===== config.mk =====
export PLATFORM = asap7
export DESIGN_NAME = aes_round_ctrl_flat
export DESIGN_NICKNAME = d
export VERILOG_FILES = /design/src/rtl/aes_round_ctrl_if.sv /design/src/rtl/aes_round_ctrl.sv /design/src/flat_wrapper.sv
export SDC_FILE = /design/constraint.sdc
export NUM_CORES = 1
export LEC_CHECK = 0
export ABC_CLOCK_PERIOD_IN_PS = 162
export BUFFER_PORTS_ARGS = -buffer_cell BUFx2_ASAP7_75t_R
export CORE_MARGIN = 2.5
export CORE_UTILIZATION = 41
export CORNER = BC
export DETAILED_ROUTE_END_ITERATION = 6
export PLACE_DENSITY = 0.79
export SYNTH_ARGS = -nofsm -noshare
export SYNTH_HDL_FRONTEND = slang
export SYNTH_SLANG_ARGS = --single-unit
export TNS_END_PERCENT = 1

===== constraint.sdc =====
# times in ps, capacitances in fF
create_clock -name clk -period 162 [get_ports clk]
set_input_delay 32.4 -clock clk [delete_from_list [all_inputs] [get_ports clk]]
set_output_delay 32.4 -clock clk [all_outputs]
set_load 0.5 [all_outputs]

===== src/rtl/aes_round_ctrl_if.sv =====
// Block-level bus of the AES round controller: plaintext in, key-store lookup,
// external round-function datapath and ciphertext out.
interface aes_round_ctrl_if;
  logic         inValid;
  logic         inReady;
  logic [127:0] plainIn;
  logic         keyReady;
  logic [3:0]   rkIdx;
  logic [127:0] roundKey;
  logic [127:0] rfIn;
  logic         rfLast;
  logic [127:0] rfOut;
  logic         outValid;
  logic         outReady;
  logic [127:0] cipherOut;
  logic         busy;

  // master: the environment around the controller (source, key store, round fn, sink)
  modport master (
    output inValid, plainIn, keyReady, roundKey, rfOut, outReady,
    input  inReady, rkIdx, rfIn, rfLast, outValid, cipherOut, busy
  );

  modport slave (
    input  inValid, plainIn, keyReady, roundKey, rfOut, outReady,
    output inReady, rkIdx, rfIn, rfLast, outValid, cipherOut, busy
  );
endinterface


===== src/rtl/aes_round_ctrl.sv =====
// AES round sequencer: whitening on accept, then one external round per cycle
// for NR rounds, then hold the ciphertext until the consumer takes it.
module aes_round_ctrl #(
  parameter int NR = 10  // 10, 12 or 14
) (
  input  logic           clk,
  input  logic           rst,
  aes_round_ctrl_if.slave bus
);

  localparam logic [1:0] IDLE  = 2'd0;
  localparam logic [1:0] ROUND = 2'd1;
  localparam logic [1:0] DONE  = 2'd2;
  localparam logic [3:0] NR_L  = 4'(NR);

  logic [1:0]   fsm_q, fsm_d;
  logic [127:0] state_q, state_d;
  logic [3:0]   round_q, round_d;
  logic         in_idle, in_round, in_done, accept;

  assign in_idle  = (fsm_q == IDLE);
  assign in_round = (fsm_q == ROUND);
  assign in_done  = (fsm_q == DONE);
  assign accept   = in_idle && bus.inValid && bus.keyReady;

  assign bus.inReady   = in_idle && bus.keyReady;
  assign bus.rkIdx     = in_round ? round_q : 4'd0;
  assign bus.rfIn      = state_q;
  assign bus.rfLast    = in_round && (round_q == NR_L);
  assign bus.outValid  = in_done;
  assign bus.cipherOut = state_q;
  assign bus.busy      = in_round || in_done;

  always_comb begin
    fsm_d   = fsm_q;
    state_d = state_q;
    round_d = round_q;
    case (fsm_q)
      IDLE: begin
        if (accept) begin
          // rkIdx is 0 here, so roundKey is the whitening key
          state_d = bus.plainIn ^ bus.roundKey;
          round_d = 4'd1;
          fsm_d   = ROUND;
        end
      end
      ROUND: begin
        state_d = bus.rfOut ^ bus.roundKey;
        if (round_q == NR_L) begin
          fsm_d = DONE;
        end else begin
          round_d = round_q + 4'd1;
        end
      end
      DONE: begin
        // the following cycle is IDLE, so a new block can never overlap this edge
        if (bus.outReady) begin
          fsm_d   = IDLE;
          round_d = 4'd0;
        end
      end
      default: begin
        fsm_d   = IDLE;
        round_d = 4'd0;
      end
    endcase
  end

  always_ff @(posedge clk) begin
    if (rst) begin
      fsm_q   <= IDLE;
      state_q <= '0;
      round_q <= 4'd0;
    end else begin
      fsm_q   <= fsm_d;
      state_q <= state_d;
      round_q <= round_d;
    end
  end

endmodule


===== src/flat_wrapper.sv =====
// flat-port wrapper written by rule: the top's interface ports become plain ports
module aes_round_ctrl_flat 
#(
  parameter int NR = 10                 
)
  (clk, rst, bus_inValid, bus_plainIn, bus_keyReady, bus_roundKey, bus_rfOut, bus_outReady, bus_inReady, bus_rkIdx, bus_rfIn, bus_rfLast, bus_outValid, bus_cipherOut, bus_busy);
  aes_round_ctrl_if bus_i ();
  input  logic clk;
  input  logic rst;
  input wire logic [$bits(bus_i.inValid)-1:0] bus_inValid;
  input wire logic [$bits(bus_i.plainIn)-1:0] bus_plainIn;
  input wire logic [$bits(bus_i.keyReady)-1:0] bus_keyReady;
  input wire logic [$bits(bus_i.roundKey)-1:0] bus_roundKey;
  input wire logic [$bits(bus_i.rfOut)-1:0] bus_rfOut;
  input wire logic [$bits(bus_i.outReady)-1:0] bus_outReady;
  output wire logic [$bits(bus_i.inReady)-1:0] bus_inReady;
  output wire logic [$bits(bus_i.rkIdx)-1:0] bus_rkIdx;
  output wire logic [$bits(bus_i.rfIn)-1:0] bus_rfIn;
  output wire logic [$bits(bus_i.rfLast)-1:0] bus_rfLast;
  output wire logic [$bits(bus_i.outValid)-1:0] bus_outValid;
  output wire logic [$bits(bus_i.cipherOut)-1:0] bus_cipherOut;
  output wire logic [$bits(bus_i.busy)-1:0] bus_busy;
  assign bus_i.inValid = bus_inValid;
  assign bus_i.plainIn = bus_plainIn;
  assign bus_i.keyReady = bus_keyReady;
  assign bus_i.roundKey = bus_roundKey;
  assign bus_i.rfOut = bus_rfOut;
  assign bus_i.outReady = bus_outReady;
  assign bus_inReady = bus_i.inReady;
  assign bus_rkIdx = bus_i.rkIdx;
  assign bus_rfIn = bus_i.rfIn;
  assign bus_rfLast = bus_i.rfLast;
  assign bus_outValid = bus_i.outValid;
  assign bus_cipherOut = bus_i.cipherOut;
  assign bus_busy = bus_i.busy;
  aes_round_ctrl #(.NR(NR)) u_core (.clk(clk), .rst(rst), .bus(bus_i));
endmodule

==> metrics.log, run 1 <==
INFO  metric outcome = finished, violations left
INFO  metric failed_checks = setup timing
INFO  metric worst_path_most_repeated_cell = BUFx12f_ASAP7_75t_R
INFO  metric synth.avg_cell_area = roughly 0.11 µm²
INFO  metric ys_dominant_reg_cell = DFFHQNx1_ASAP7_75t_R
INFO  metric holdCritPathClass = in2reg
INFO  metric p_total = 4.57 mW
INFO  metric io_buffer_count = 652
INFO  metric synth_async_sr_flop_share = 0
INFO  metric wire_per_inst = between 3 and 4 µm
INFO  metric dr_total_vias = around 15,000
INFO  metric flip_flop_and_latch_count_after_synthesis = 134
INFO  metric first_global_vias = 13,928
INFO  metric fin_cells = between 2,000 and 2,500
INFO  metric chipWidth = 22.9 µm
INFO  metric clock_skew = roughly 4.5 ps
INFO  metric timing.final.hold_violations = 0
INFO  metric p_seq_frac = 0.323
INFO  metric place_congestion = 0.628
INFO  metric post-route-period-util = 1.37
INFO  metric p_leak = 138 nW
INFO  metric fin_crit = 222 ps
INFO  metric cell_accounting_for_the_most_synthesized_area = DFFHQNx1_ASAP7_75t_R
INFO  metric critPathSlowestCell = DFFHQNx3_ASAP7_75t_R
INFO  metric power_density_over_the_cells = 22,900 nW/µm²
INFO  metric worst_slew_margin_rel = 0.810
INFO  metric detail_route.vias_per_cell = 7.58
INFO  metric drt.antenna.violating_nets = 0
INFO  metric number_of_cell_instances_on_the_worst_register_to_register_path = 7
INFO  metric cts.reportedPaths.clkPinSlew = 15 ps
INFO  metric arrival = 190 ps
INFO  metric clock_tree_from_tritoncts = done
INFO  metric timing.setup.tns = -4074 ps
INFO  metric cts.sink_count = roughly 130
INFO  metric critical_r2r_capture = u_core.bus.cipherOut[15]$_SDFFE_PP0P_
INFO  metric clock_tree.htree_level_count = 4
INFO  metric clkPwrFrac = 0.345
INFO  metric cts.path.max_buffers = 2
INFO  metric cap_viol_max_count = 0
INFO  metric layout_commonest_cell = BUFx2_ASAP7_75t_R
INFO  metric initial_core_util = 0.419
INFO  metric hold_start = bus_roundKey[98]
INFO  metric drt-initial-drc-count = approximately 350
INFO  metric slew_limit_fails = 0
INFO  metric worst_setup_slack_after_layout = -60.2 ps
INFO  metric setup.reg_to_reg.worst_slack = -32 ps
INFO  metric grtUsageTotal = 0.135
INFO  metric first_pass_iters = 4
INFO  metric chip_height = about 23 µm
INFO  metric floorplan.rows = 65
INFO  metric cts_buffers = 17
INFO  metric buffering_stage_count_on_the_worst_path_with_inverters_included = 3
INFO  metric final-setup-viol-count = 143
INFO  metric syn_nets = 1,550
INFO  metric power.switching_fraction = 0.286
INFO  metric yosys-top-cells-area = DFFHQNx1_ASAP7_75t_R 30%, AO32x1_ASAP7_75t_R 12%, OAI21x1_ASAP7_75t_R 11%, OA21x2_ASAP7_75t_R 10%, BUFx2_ASAP7_75t_R 10%
INFO  metric dpl.cell_count = 1,799
INFO  metric nNetsFinal = between 2,000 and 2,500
INFO  metric skew_pair_late_insertion_delay = ~64 ps
INFO  metric fmax = ~4500 MHz
INFO  metric power.internal = 3.26 mW
INFO  metric start_kind = register
INFO  metric critPathMaxFanout = 13
INFO  metric post-route-drc-count = 0
INFO  metric grt_pass1_wl = 8.67 mm
INFO  metric syn_inst = 1,161
INFO  metric end_kind = output pin
INFO  metric whs_path_depth = 4
INFO  metric netlist_area = 131 µm²
INFO  metric timing.critical_path.slowest_cell_delay = 54 ps
INFO  metric crit_path_cell_count = 4
INFO  metric power.combinational.fraction = 0.332
INFO  metric area.growth.synth_to_final = 53.0%
INFO  metric net-switching-power = 1.31 mW
INFO  metric grt_remaining_overflow = 0
INFO  metric drive_gt1_frac = 0.640
INFO  metric vdd_drop_max = 0.00903 V
INFO  metric worst_ep_required_time = 130 ps
INFO  metric floorplan.die_area = 522 µm²
INFO  metric clk_root_buffer_cell = BUFx4_ASAP7_75t_R
INFO  metric grt_max_degree = 34
INFO  metric synth.top_cell.area_share = 0.299
INFO  metric reg2reg_from = u_core.fsm_q[0]$_SDFFE_PP0P_
INFO  metric final_cell_mix = 578 x BUFx2_ASAP7_75t_R, 284 x BUFx3_ASAP7_75t_R, 137 x AND3x1_ASAP7_75t_R
INFO  metric detail_route.wirelength = 6.22 mm
INFO  metric hold_end = u_core.bus.cipherOut[98]$_SDFFE_PP0P_
INFO  metric synth_sequential_area_ratio = 0.299
INFO  metric synthesis.yosys.warnings = 1
INFO  metric placeableCoreArea = 312 µm²
INFO  metric critical_path.cell_chain = BUFx12f -> BUFx12f -> AND3x1 -> BUFx2
INFO  metric critPathTopFamily = flip-flops
INFO  metric final.fill_count = about 1,400
INFO  metric ioPinCount = 653
INFO  metric rsz0062_at_grt = true
INFO  metric number_of_unique_standard_cell_types_used_by_synthesis = 24
INFO  metric detailed_place_hpwl = about 5 mm
INFO  metric path_class = reg2out
INFO  metric max_slew.worst_pin.slew = 60.9 ps
INFO  metric diodes = 0
-- registers in the layout (all words and copies together) (netlist names) --
| register | cells |
|---|---|
| u_core.bus.cipherOut | 128 |
| u_core.fsm_q | 2 |
| u_core.round_q | 4 |
-- worst register-to-register path: cells and delay by family, from the launching register on --
kind	cells	stage delay [ps]
buffers and inverters	4	70
flip-flops	1	51
AO/OA/AOI/OAI	2	48
AND/OR/NAND/NOR	1	20
-- stage by stage --
stage          area [µm²]  hold slack [ps]  utilization  setup WS (ps)
6_report              200             3.45        0.642          -60.2
5_1_grt               200           0.0275        0.642          -68.0
4_1_cts               194          0.00252        0.624          -61.0
3_5_place_dp          174             45.9        0.557          -19.5
3_3_place_gp          174             45.2        0.557          -17.6
2_1_floorplan         131             43.8            -         -0.365
-- cell usage after synthesis (2+ instances only) --
| cell | number |
|---|---|
| AND2x2_ASAP7_75t_R | 6 |
| AND3x1_ASAP7_75t_R | 137 |
| AO21x1_ASAP7_75t_R | 3 |
| AO32x1_ASAP7_75t_R | 129 |
| BUFx2_ASAP7_75t_R | 186 |
| BUFx3_ASAP7_75t_R | 19 |
| BUFx6f_ASAP7_75t_R | 8 |
| DFFHQNx1_ASAP7_75t_R | 134 |
| INVx1_ASAP7_75t_R | 134 |
| NOR2x1_ASAP7_75t_R | 2 |
| OA211x2_ASAP7_75t_R | 2 |
| OA21x2_ASAP7_75t_R | 134 |
| OAI21x1_ASAP7_75t_R | 128 |
| OR3x1_ASAP7_75t_R | 129 |
-- per-layer routing --
metal	up-vias	global-route usage	wire [µm]
M5	2	0.0967	719
M2	7542	0.240	1690
M7	-	0	0
M6	0	0	0
M4	482	0.0975	1190
M3	1735	0.238	2620
M1	5492	-	-
-- how the worst max path moves through the flow --
stage / startpoint / endpoint
3_5_place_dp: u_core.fsm_q[1]$_SDFFE_PP0P_ / u_core.bus.cipherOut[23]$_SDFFE_PP0P_
2_1_floorplan: u_core.fsm_q[1]$_SDFFE_PP0P_ / u_core.bus.cipherOut[10]$_SDFFE_PP0P_
6_report: u_core.fsm_q[1]$_SDFFE_PP0P_ / bus_inReady
4_1_cts: u_core.fsm_q[0]$_SDFFE_PP0P_ / bus_busy
3_3_place_gp: u_core.fsm_q[1]$_SDFFE_PP0P_ / u_core.bus.cipherOut[23]$_SDFFE_PP0P_
5_1_grt: u_core.fsm_q[0]$_SDFFE_PP0P_ / bus_inReady
-- cell type report --
cell class                      count  area (µm²)  area share
Clock buffer                       23        5.26      0.0263
Clock inverter                      9        1.06     0.00532
Inverter                          136        7.77      0.0388
Multi-Input combinational cell    677        69.2       0.346
Sequential cell                   134        39.1       0.196
Tap cell                          130        3.79      0.0189
Timing Repair Buffer              904        73.8       0.369
-- logic make-up (layout without fill, tap and decap cells) --
family	count (synthesis)	count (layout)	share of synthesized area
AO/OA/AOI/OAI	398	398	0.340
buffers and inverters	350	1072	0.173
AND/OR/NAND/NOR	279	279	0.188
flip-flops	134	134	0.299
-- what timing repair did --
| item | CTS | global route |
|---|---|---|
| setup endpoints to repair | 233 | 397 |
| endpoints found under the hold margin | 129 | 10 |
| hold buffers | 163 | 10 |
| pin swaps | 50 | 25 |
| gates resized for setup | 89 | 304 |
| setup buffers | 8 | 1 |
-- power groups by stage --
| stage | sequential (mW) | combinational, mW | clock [mW] |
|---|---|---|---|
| floorplan | 1.49 | 0.800 | 0 |
| global placement | 1.49 | 1.28 | 0 |
| detailed placement | 1.49 | 1.30 | 0 |
| CTS | 1.46 | 1.42 | 1.59 |
| global route | 1.48 | 1.58 | 1.62 |
| finish | 1.48 | 1.52 | 1.58 |
Power figures use the tool's default switching activity.
==> inputs of run 2 (changes only) <==
PLACE_DENSITY = 0.8   (was 0.79)
==> run 2 against run 1 <==
The flow still finishes with violations (setup timing). Hold slack worse by 2.4 ps. Final area is 0.61% lower. Critical path depth is 1 higher. Global-route usage is 0.24 points lower. Register-to-register slack improved by 3 ps. Via count is 0.35% higher. Final cell count is 0.79% lower. Clock skew is 0.73 ps lower. Routed wire length fell by 0.63%.
==> metrics.log, run 2 (same netlist as run 1, synthesis figures left out) <==
INFO  metric drive_gt1_frac = 0.634 (-0.00630)
INFO  metric largest_register_ffs = 128 (unchanged)
INFO  metric failed_checks = setup timing
INFO  metric timing.critical_path.slowest_cell_delay = 51 ps (-4 ps)
INFO  metric fin_crit = 221 ps (-1.45 ps)
INFO  metric final-setup-viol-count = 140 (-2.1%)
INFO  metric drt-initial-drc-count = 398 (+15%)
INFO  metric nNetsFinal = 2,243 (-0.71%)
INFO  metric setup.reg_to_reg.worst_slack = -29 ps (+3 ps)
INFO  metric final.fill_count = 1,450 (+0.42%)
INFO  metric p_leak = 138 nW (-0.28%)
INFO  metric vdd_drop_max = 0.0113 V (+25%)
INFO  metric rsz0062_at_grt = true
INFO  metric power.internal = 3.31 mW (+1.5%)
INFO  metric fin_cells = 1,997 (-0.79%)
INFO  metric slew_limit_fails = 0 (unchanged)
INFO  metric timing.final.hold_violations = 0 (unchanged)
INFO  metric floorplan.rows = 65 (unchanged)
INFO  metric reg2reg_from = u_core.fsm_q[0]$_SDFFE_PP0P_
INFO  metric skew_pair_late_insertion_delay = 63 ps (about the same)
INFO  metric final_cell_mix = 575 x BUFx2_ASAP7_75t_R, 270 x BUFx3_ASAP7_75t_R, 136 x AND3x1_ASAP7_75t_R
INFO  metric cts_buffers = 17 (unchanged)
INFO  metric grt_remaining_overflow = 0 (unchanged)
INFO  metric dpl.cell_count = 1,795 (-0.22%)
INFO  metric power.switching_fraction = 0.278 (-0.00831)
INFO  metric initial_core_util = 0.419 (unchanged)
INFO  metric post-route-period-util = 1.36 (-0.00895)
INFO  metric holdCritPathClass = in2reg
INFO  metric start_kind = register
INFO  metric detail_route.vias_per_cell = 7.66 (+1.2%)
INFO  metric chipWidth = 22.9 µm (unchanged)
INFO  metric post-route-drc-count = 0 (unchanged)
INFO  metric fmax = 4530 MHz (+0.66%)
INFO  metric detailed_place_hpwl = 4.90 mm (-1.8%)
INFO  metric grtUsageTotal = 0.133 (-0.00239)
INFO  metric place_congestion = 0.604 (-3.8%)
INFO  metric clock_skew = 3.79 ps (-0.728 ps)
INFO  metric placeableCoreArea = 312 µm² (unchanged)
INFO  metric area.growth.synth_to_final = 52.1%
INFO  metric cts.sink_count = 134 (unchanged)
INFO  metric clock_tree_from_tritoncts = done
INFO  metric diodes = 0 (unchanged)
INFO  metric critical_path.cell_chain = INVx5 -> BUFx6f -> AND2x4 -> OR2x2 -> BUFx3
INFO  metric net-switching-power = 1.28 mW (-2.6%)
INFO  metric end_kind = output pin
INFO  metric path_class = reg2out
INFO  metric hold_start = bus_roundKey[73]
INFO  metric crit_path_start = u_core.fsm_q[0]$_SDFFE_PP0P_
INFO  metric wire_per_inst = 3.09 µm (+0.17%)
INFO  metric cts.path.max_buffers = 2 (unchanged)
INFO  metric drt.antenna.violating_nets = 0 (unchanged)
INFO  metric critPathSlowestCell = DFFHQNx2_ASAP7_75t_R
INFO  metric cts.reportedPaths.clkPinSlew = 16 ps (about the same)
INFO  metric grt_pass1_wl = 8.54 mm (-1.5%)
INFO  metric clock_tree.htree_level_count = 4 (unchanged)
INFO  metric cap_viol_max_count = 0 (unchanged)
INFO  metric max_slew.worst_pin.slew = 51.8 ps (-9.08 ps)
INFO  metric detail_route.wirelength = 6.18 mm (-0.63%)
INFO  metric chip_height = 22.9 µm (unchanged)
INFO  metric io_buffer_count = 652 (unchanged)
INFO  metric worst_slew_margin_rel = 0.838 (+0.0284)
INFO  metric power_density_over_the_cells = 23,100 nW/µm² (+0.96%)
INFO  metric outcome = finished, violations left
INFO  metric first_global_vias = 13,895 (-0.24%)
INFO  metric arrival = 188 ps (about the same)
INFO  metric dr_total_vias = 15,306 (+0.35%)
INFO  metric clkPwrFrac = 0.351 (+0.006)
INFO  metric layout_commonest_cell = BUFx2_ASAP7_75t_R
INFO  metric ioPinCount = 653 (unchanged)
INFO  metric clk_root_buffer_cell = BUFx4_ASAP7_75t_R
INFO  metric worst_ep_required_time = 130 ps (about the same)
INFO  metric timing.setup.tns = -3159 ps (+914 ps)
INFO  metric critPathMaxFanout = 7 (-6)
INFO  metric first_pass_iters = 4 (unchanged)
INFO  metric layout.cell_area.non_filler = 199 µm² (-0.61%)
INFO  metric floorplan.die_area = 522 µm² (unchanged)
INFO  metric p_seq_frac = 0.322 (about the same)
INFO  metric power.combinational.fraction = 0.327 (-0.005)
INFO  metric grt_max_degree = 32 (-5.9%)
INFO  metric post_dp_cell_area = 173 µm² (-0.47%)
INFO  metric worst_setup_slack_after_layout = -58.8 ps (+1.45 ps)
==> run 2: cell count changes in the layout (fill, tap and decap cells not counted), moves of 3 or more <==
cell                change
BUFx2_ASAP7_75t_R       -3
INVx2_ASAP7_75t_R       -6
BUFx4f_ASAP7_75t_R      +5
BUFx6f_ASAP7_75t_R      -4
INVx1_ASAP7_75t_R       +6
INVx6_ASAP7_75t_R       -3
BUFx3_ASAP7_75t_R      -14
==> run 2: critical path: cells and delay by family (launching register included) <==
kind | cells | cell delay, ps
buf+inv | 3 | 41
flops | 1 | 51
simple gates | 2 | 31
==> run 2: path summary, 6_finish.rpt <==
path,endpoint,cells after the start
hold / removal,u_core.bus.cipherOut[73]$_SDFFE_PP0P_,4
hold reg to reg,u_core.bus.cipherOut[23]$_SDFFE_PP0P_,2
setup reg to reg,u_core.bus.cipherOut[28]$_SDFFE_PP0P_,6
setup / recovery,bus_busy,5
==> run 2: per-layer routing <==
metal  vias to the layer above  wire length [µm]  track usage
M7                           -                 0     0.000641
M6                           0                 0     0.000580
M5                           4               747       0.0998
M4                         483              1210       0.0983
M3                        1814              2570        0.227
M2                        7545              1660        0.237
M1                        5460                 -            -
==> run 2: power by group through the flow <==
stage	sequential (mW)	clock, mW	combinational [mW]
after floorplan	1.49	0	0.800
after global placement	1.49	0	1.28
after detailed placement	1.49	0	1.29
after CTS	1.46	1.61	1.40
after global routing	1.48	1.66	1.56
final	1.48	1.61	1.50
==> run 2: per-stage QoR <==
step                      setup WS, ps  hold WS (ps)  utilization  total power [mW]
final                            -58.8          1.09        0.638              4.59
after global placement           -13.0          45.3        0.554              2.77
after floorplan                 -0.365          43.8            -              2.29
after global routing             -65.4       -0.0939        0.638              4.70
after CTS                        -62.1      0.000305        0.619              4.47
after detailed placement         -14.0          45.5        0.554              2.78
==> run 2: final cells by class <==
class                           count  area, µm²  share of cell area
Clock buffer                       26       5.77              0.0290
Multi-Input combinational cell    677       69.3               0.349
Inverter                          136       7.68              0.0386
Clock inverter                      6      0.496             0.00249
Timing Repair Buffer              888       72.6               0.365
Tap cell                          130       3.79              0.0191
Sequential cell                   134       39.1               0.197
==> run 2: timing repair <==
item                                   in CTS  in global routing
gates resized for setup                    83                303
endpoints found under the hold margin     130                  7
setup buffers                              12                  6
setup endpoints to repair                 197                389
hold buffers                              143                  7
pin swaps                                   6                 11
cloned                                      1                  1
==> inputs of run 3 (changes only) <==
CELL_PAD_IN_SITES_DETAIL_PLACEMENT = 0   (was not set)
CELL_PAD_IN_SITES_GLOBAL_PLACEMENT = 1   (was not set)
CORE_UTILIZATION = 29   (was 41)
PLACE_DENSITY = 0.81   (was 0.8)
==> run 3 against run 2 <==
The flow still finishes with violations (setup timing). Sequential cell count stayed put. Hold slack better by 4.5 ps. First-iteration DRC count is 24% lower. Die area is 32% higher. Core utilization is 15 points lower. Worst setup slack worse by 6.6 ps. Sequential share of layout area is 1.5 points lower. Non-clock buffer count is 222 higher.
==> metrics.log, run 3 (same netlist as run 1, synthesis figures left out) <==
INFO  metric start_kind = register
INFO  metric final-seq-area = 39.1 µm² (about the same)
INFO  metric holdCritPathClass = in2reg
INFO  metric cts.reportedPaths.clkPinSlew = 11 ps (-5 ps)
INFO  metric timing.final.hold_violations = 0 (unchanged)
INFO  metric worst_ep_required_time = 130 ps (about the same)
INFO  metric ioPinCount = 653 (unchanged)
INFO  metric area.growth.synth_to_final = 64.5%
INFO  metric dpl_worst_slack = -21.4 ps (-7.34 ps)
INFO  metric clock_tree.htree_level_count = 4 (unchanged)
INFO  metric chip_height = 26.2 µm (+15%)
INFO  metric cts.sink_count = 134 (unchanged)
INFO  metric cts.path.max_buffers = 2 (unchanged)
INFO  metric floorplan.rows = 77 (+18%)
INFO  metric clock_tree_from_tritoncts = done
INFO  metric cap_viol_max_count = 0 (unchanged)
INFO  metric rsz0062_at_grt = true
INFO  metric arrival = 195 ps (+7 ps)
INFO  metric fin_crit = 227 ps (+6.59 ps)
INFO  metric fin_cells = 2,241 (+12%)
INFO  metric nNetsFinal = 2,465 (+9.9%)
INFO  metric detailed_place_hpwl = 5.17 mm (+5.4%)
INFO  metric detail_route.wirelength = 6.54 mm (+5.9%)
INFO  metric drt-initial-drc-count = 304 (-24%)
INFO  metric hold_start = bus_plainIn[105]
INFO  metric drt.antenna.violating_nets = 0 (unchanged)
INFO  metric first_global_vias = 15,136 (+8.9%)
INFO  metric power_density_over_the_cells = 20,600 nW/µm² (-11%)
INFO  metric max_slew.worst_pin.slew = 55.6 ps (+3.80 ps)
INFO  metric skew_pair_late_insertion_delay = 66 ps (+3 ps)
INFO  metric timing.critical_path.slowest_cell_delay = 54 ps (+4 ps)
INFO  metric critPathMaxFanout = 7 (unchanged)
INFO  metric hold_end = u_core.bus.cipherOut[105]$_SDFFE_PP0P_
INFO  metric dpl.cell_count = 1,818 (+1.3%)
INFO  metric clk_root_buffer_cell = BUFx4_ASAP7_75t_R
INFO  metric worst_slew_margin_rel = 0.826 (-0.0119)
INFO  metric slew_limit_fails = 0 (unchanged)
INFO  metric number_of_cell_instances_on_the_worst_register_to_register_path = 7 (+1)
INFO  metric end_kind = output pin
INFO  metric place_congestion = 0.579 (-4.2%)
INFO  metric chipWidth = 26.2 µm (+15%)
INFO  metric p_leak = 146 nW (+5.8%)
INFO  metric final-setup-viol-count = 170 (+21%)
INFO  metric whs_path_depth = 4 (unchanged)
INFO  metric path_class = reg2out
INFO  metric vdd_drop_max = 0.00998 V (-12%)
INFO  metric final_cell_mix = 778 x BUFx2_ASAP7_75t_R, 294 x BUFx3_ASAP7_75t_R, 135 x AND3x1_ASAP7_75t_R
INFO  metric fmax = 4400 MHz (-2.9%)
INFO  metric grtUsageTotal = 0.110 (-0.0232)
INFO  metric clock_skew = 4.05 ps (+0.253 ps)
INFO  metric cts_buffers = 17 (unchanged)
INFO  metric grt_pass1_wl = 9.23 mm (+8.0%)
INFO  metric drive_gt1_frac = 0.676 (+0.0420)
INFO  metric reg2reg_from = u_core.fsm_q[0]$_SDFFE_PP0P_
INFO  metric critPathTopFamily = flip-flops
INFO  metric failed_checks = setup timing
INFO  metric post-route-drc-count = 0 (unchanged)
INFO  metric wire_per_inst = 2.92 µm (-5.7%)
INFO  metric buffering_stage_count_on_the_worst_path_with_inverters_included = 4 (+1)
INFO  metric detail_route.vias_per_cell = 7.10 (-7.3%)
INFO  metric multi_input_gate_area = 69.4 µm² (about the same)
INFO  metric first_pass_iters = 4 (unchanged)
INFO  metric grt_remaining_overflow = 0 (unchanged)
INFO  metric initial_core_util = 0.297 (-0.122)
INFO  metric critical_path.cell_chain = BUFx6f -> INVx8 -> BUFx12f -> AND3x1 -> BUFx3
INFO  metric diodes = 0 (unchanged)
INFO  metric worst_setup_slack_after_layout = -65.4 ps (-6.59 ps)
INFO  metric critical_r2r_capture = u_core.bus.cipherOut[46]$_SDFFE_PP0P_
INFO  metric largest_register_ffs = 128 (unchanged)
INFO  metric grt_max_degree = 25 (-22%)
INFO  metric outcome = finished, violations left
INFO  metric placeableCoreArea = 440 µm² (+41%)
INFO  metric post-route-period-util = 1.40 (+0.0407)
INFO  metric final.fill_count = 2,190 (+51%)
INFO  metric io_buffer_count = 652 (unchanged)
INFO  metric dr_total_vias = 15,920 (+4.0%)
INFO  metric floorplan.die_area = 688 µm² (+32%)
INFO  metric critPathSlowestCell = DFFHQNx3_ASAP7_75t_R
INFO  metric setup.reg_to_reg.worst_slack = -37 ps (-8 ps)
INFO  metric hold_slack = 5.62 ps (+4.53 ps)
INFO  metric layout_commonest_cell = BUFx2_ASAP7_75t_R
==> run 3: changes by cell type in the layout (fill, tap and decap cells not counted), sizes merged <==
cell | before | now
BUF | 914 | 1138
INV | 142 | 138
==> run 3: worst reg2reg max path: cells and delay by family (launching register included) <==
kind            cells  stage delay, ps
simple gates        2              46
compound gates      1              18
buf+inv             4              72
flops               1              54
==> run 3: metrics by stage <==
| step | total power, mW | util | TNS (ps) | cell area (µm²) |
|---|---|---|---|---|
| global route | 4.58 | 0.489 | -7070 | 215 |
| floorplan | 2.29 | - | -25.4 | 131 |
| finish | 4.43 | 0.489 | -4401 | 215 |
| global placement | 2.79 | 0.395 | -2228 | 174 |
| detailed placement | 2.80 | 0.395 | -2373 | 174 |
| CTS | 4.45 | 0.485 | -5370 | 213 |
==> run 3: final cells by class <==
cell class | count | share of cell area
Clock inverter | 2 | 0.000678
Sequential cell | 134 | 0.182
Multi-Input combinational cell | 677 | 0.323
Tap cell | 154 | 0.0209
Clock buffer | 28 | 0.0218
Timing Repair Buffer | 1110 | 0.416
Inverter | 136 | 0.0363
==> run 3: worst max path at each step <==
stage | from | to | slack [ps] | cells after the start
after floorplan | u_core.fsm_q[1]$_SDFFE_PP0P_ | u_core.bus.cipherOut[10]$_SDFFE_PP0P_ | -0.4 | 6
final | u_core.fsm_q[0]$_SDFFE_PP0P_ | bus_rkIdx[2] | -65 | 5
after global placement | u_core.fsm_q[0]$_SDFFE_PP0P_ | u_core.bus.cipherOut[21]$_SDFFE_PP0P_ | -21 | 6
after global routing | u_core.fsm_q[0]$_SDFFE_PP0P_ | bus_rkIdx[3] | -77 | 5
after CTS | u_core.fsm_q[0]$_SDFFE_PP0P_ | bus_rkIdx[2] | -73 | 5
after detailed placement | bus_inValid | u_core.bus.cipherOut[29]$_SDFFE_PP0P_ | -21 | 7
==> run 3: routing by layer <==
layer	track usage	vias up	routed length [µm]
M7	0	-	0
M6	0	0	3
M5	0.0980	2	928
M4	0.0672	508	985
M3	0.187	1531	2700
M2	0.197	7977	1930
M1	-	5902	-
==> run 3: timing repair <==
| action | CTS | global route |
|---|---|---|
| cloned | 2 | 0 |
| setup buffers | 5 | 4 |
| hold buffers | 372 | 10 |
| pin swaps | 6 | 30 |
| hold endpoints to repair | 131 | 10 |
| endpoints found under the setup margin | 396 | 396 |
| resized for setup | 389 | 28 |
==> run 3: power by group <==
| group | switching, mW | total [mW] | internal, mW |
|---|---|---|---|
| clock | 0.514 | 1.30 | 0.788 |
| combinational | 0.668 | 1.65 | 0.984 |
| sequential | 0.0585 | 1.48 | 1.42 |
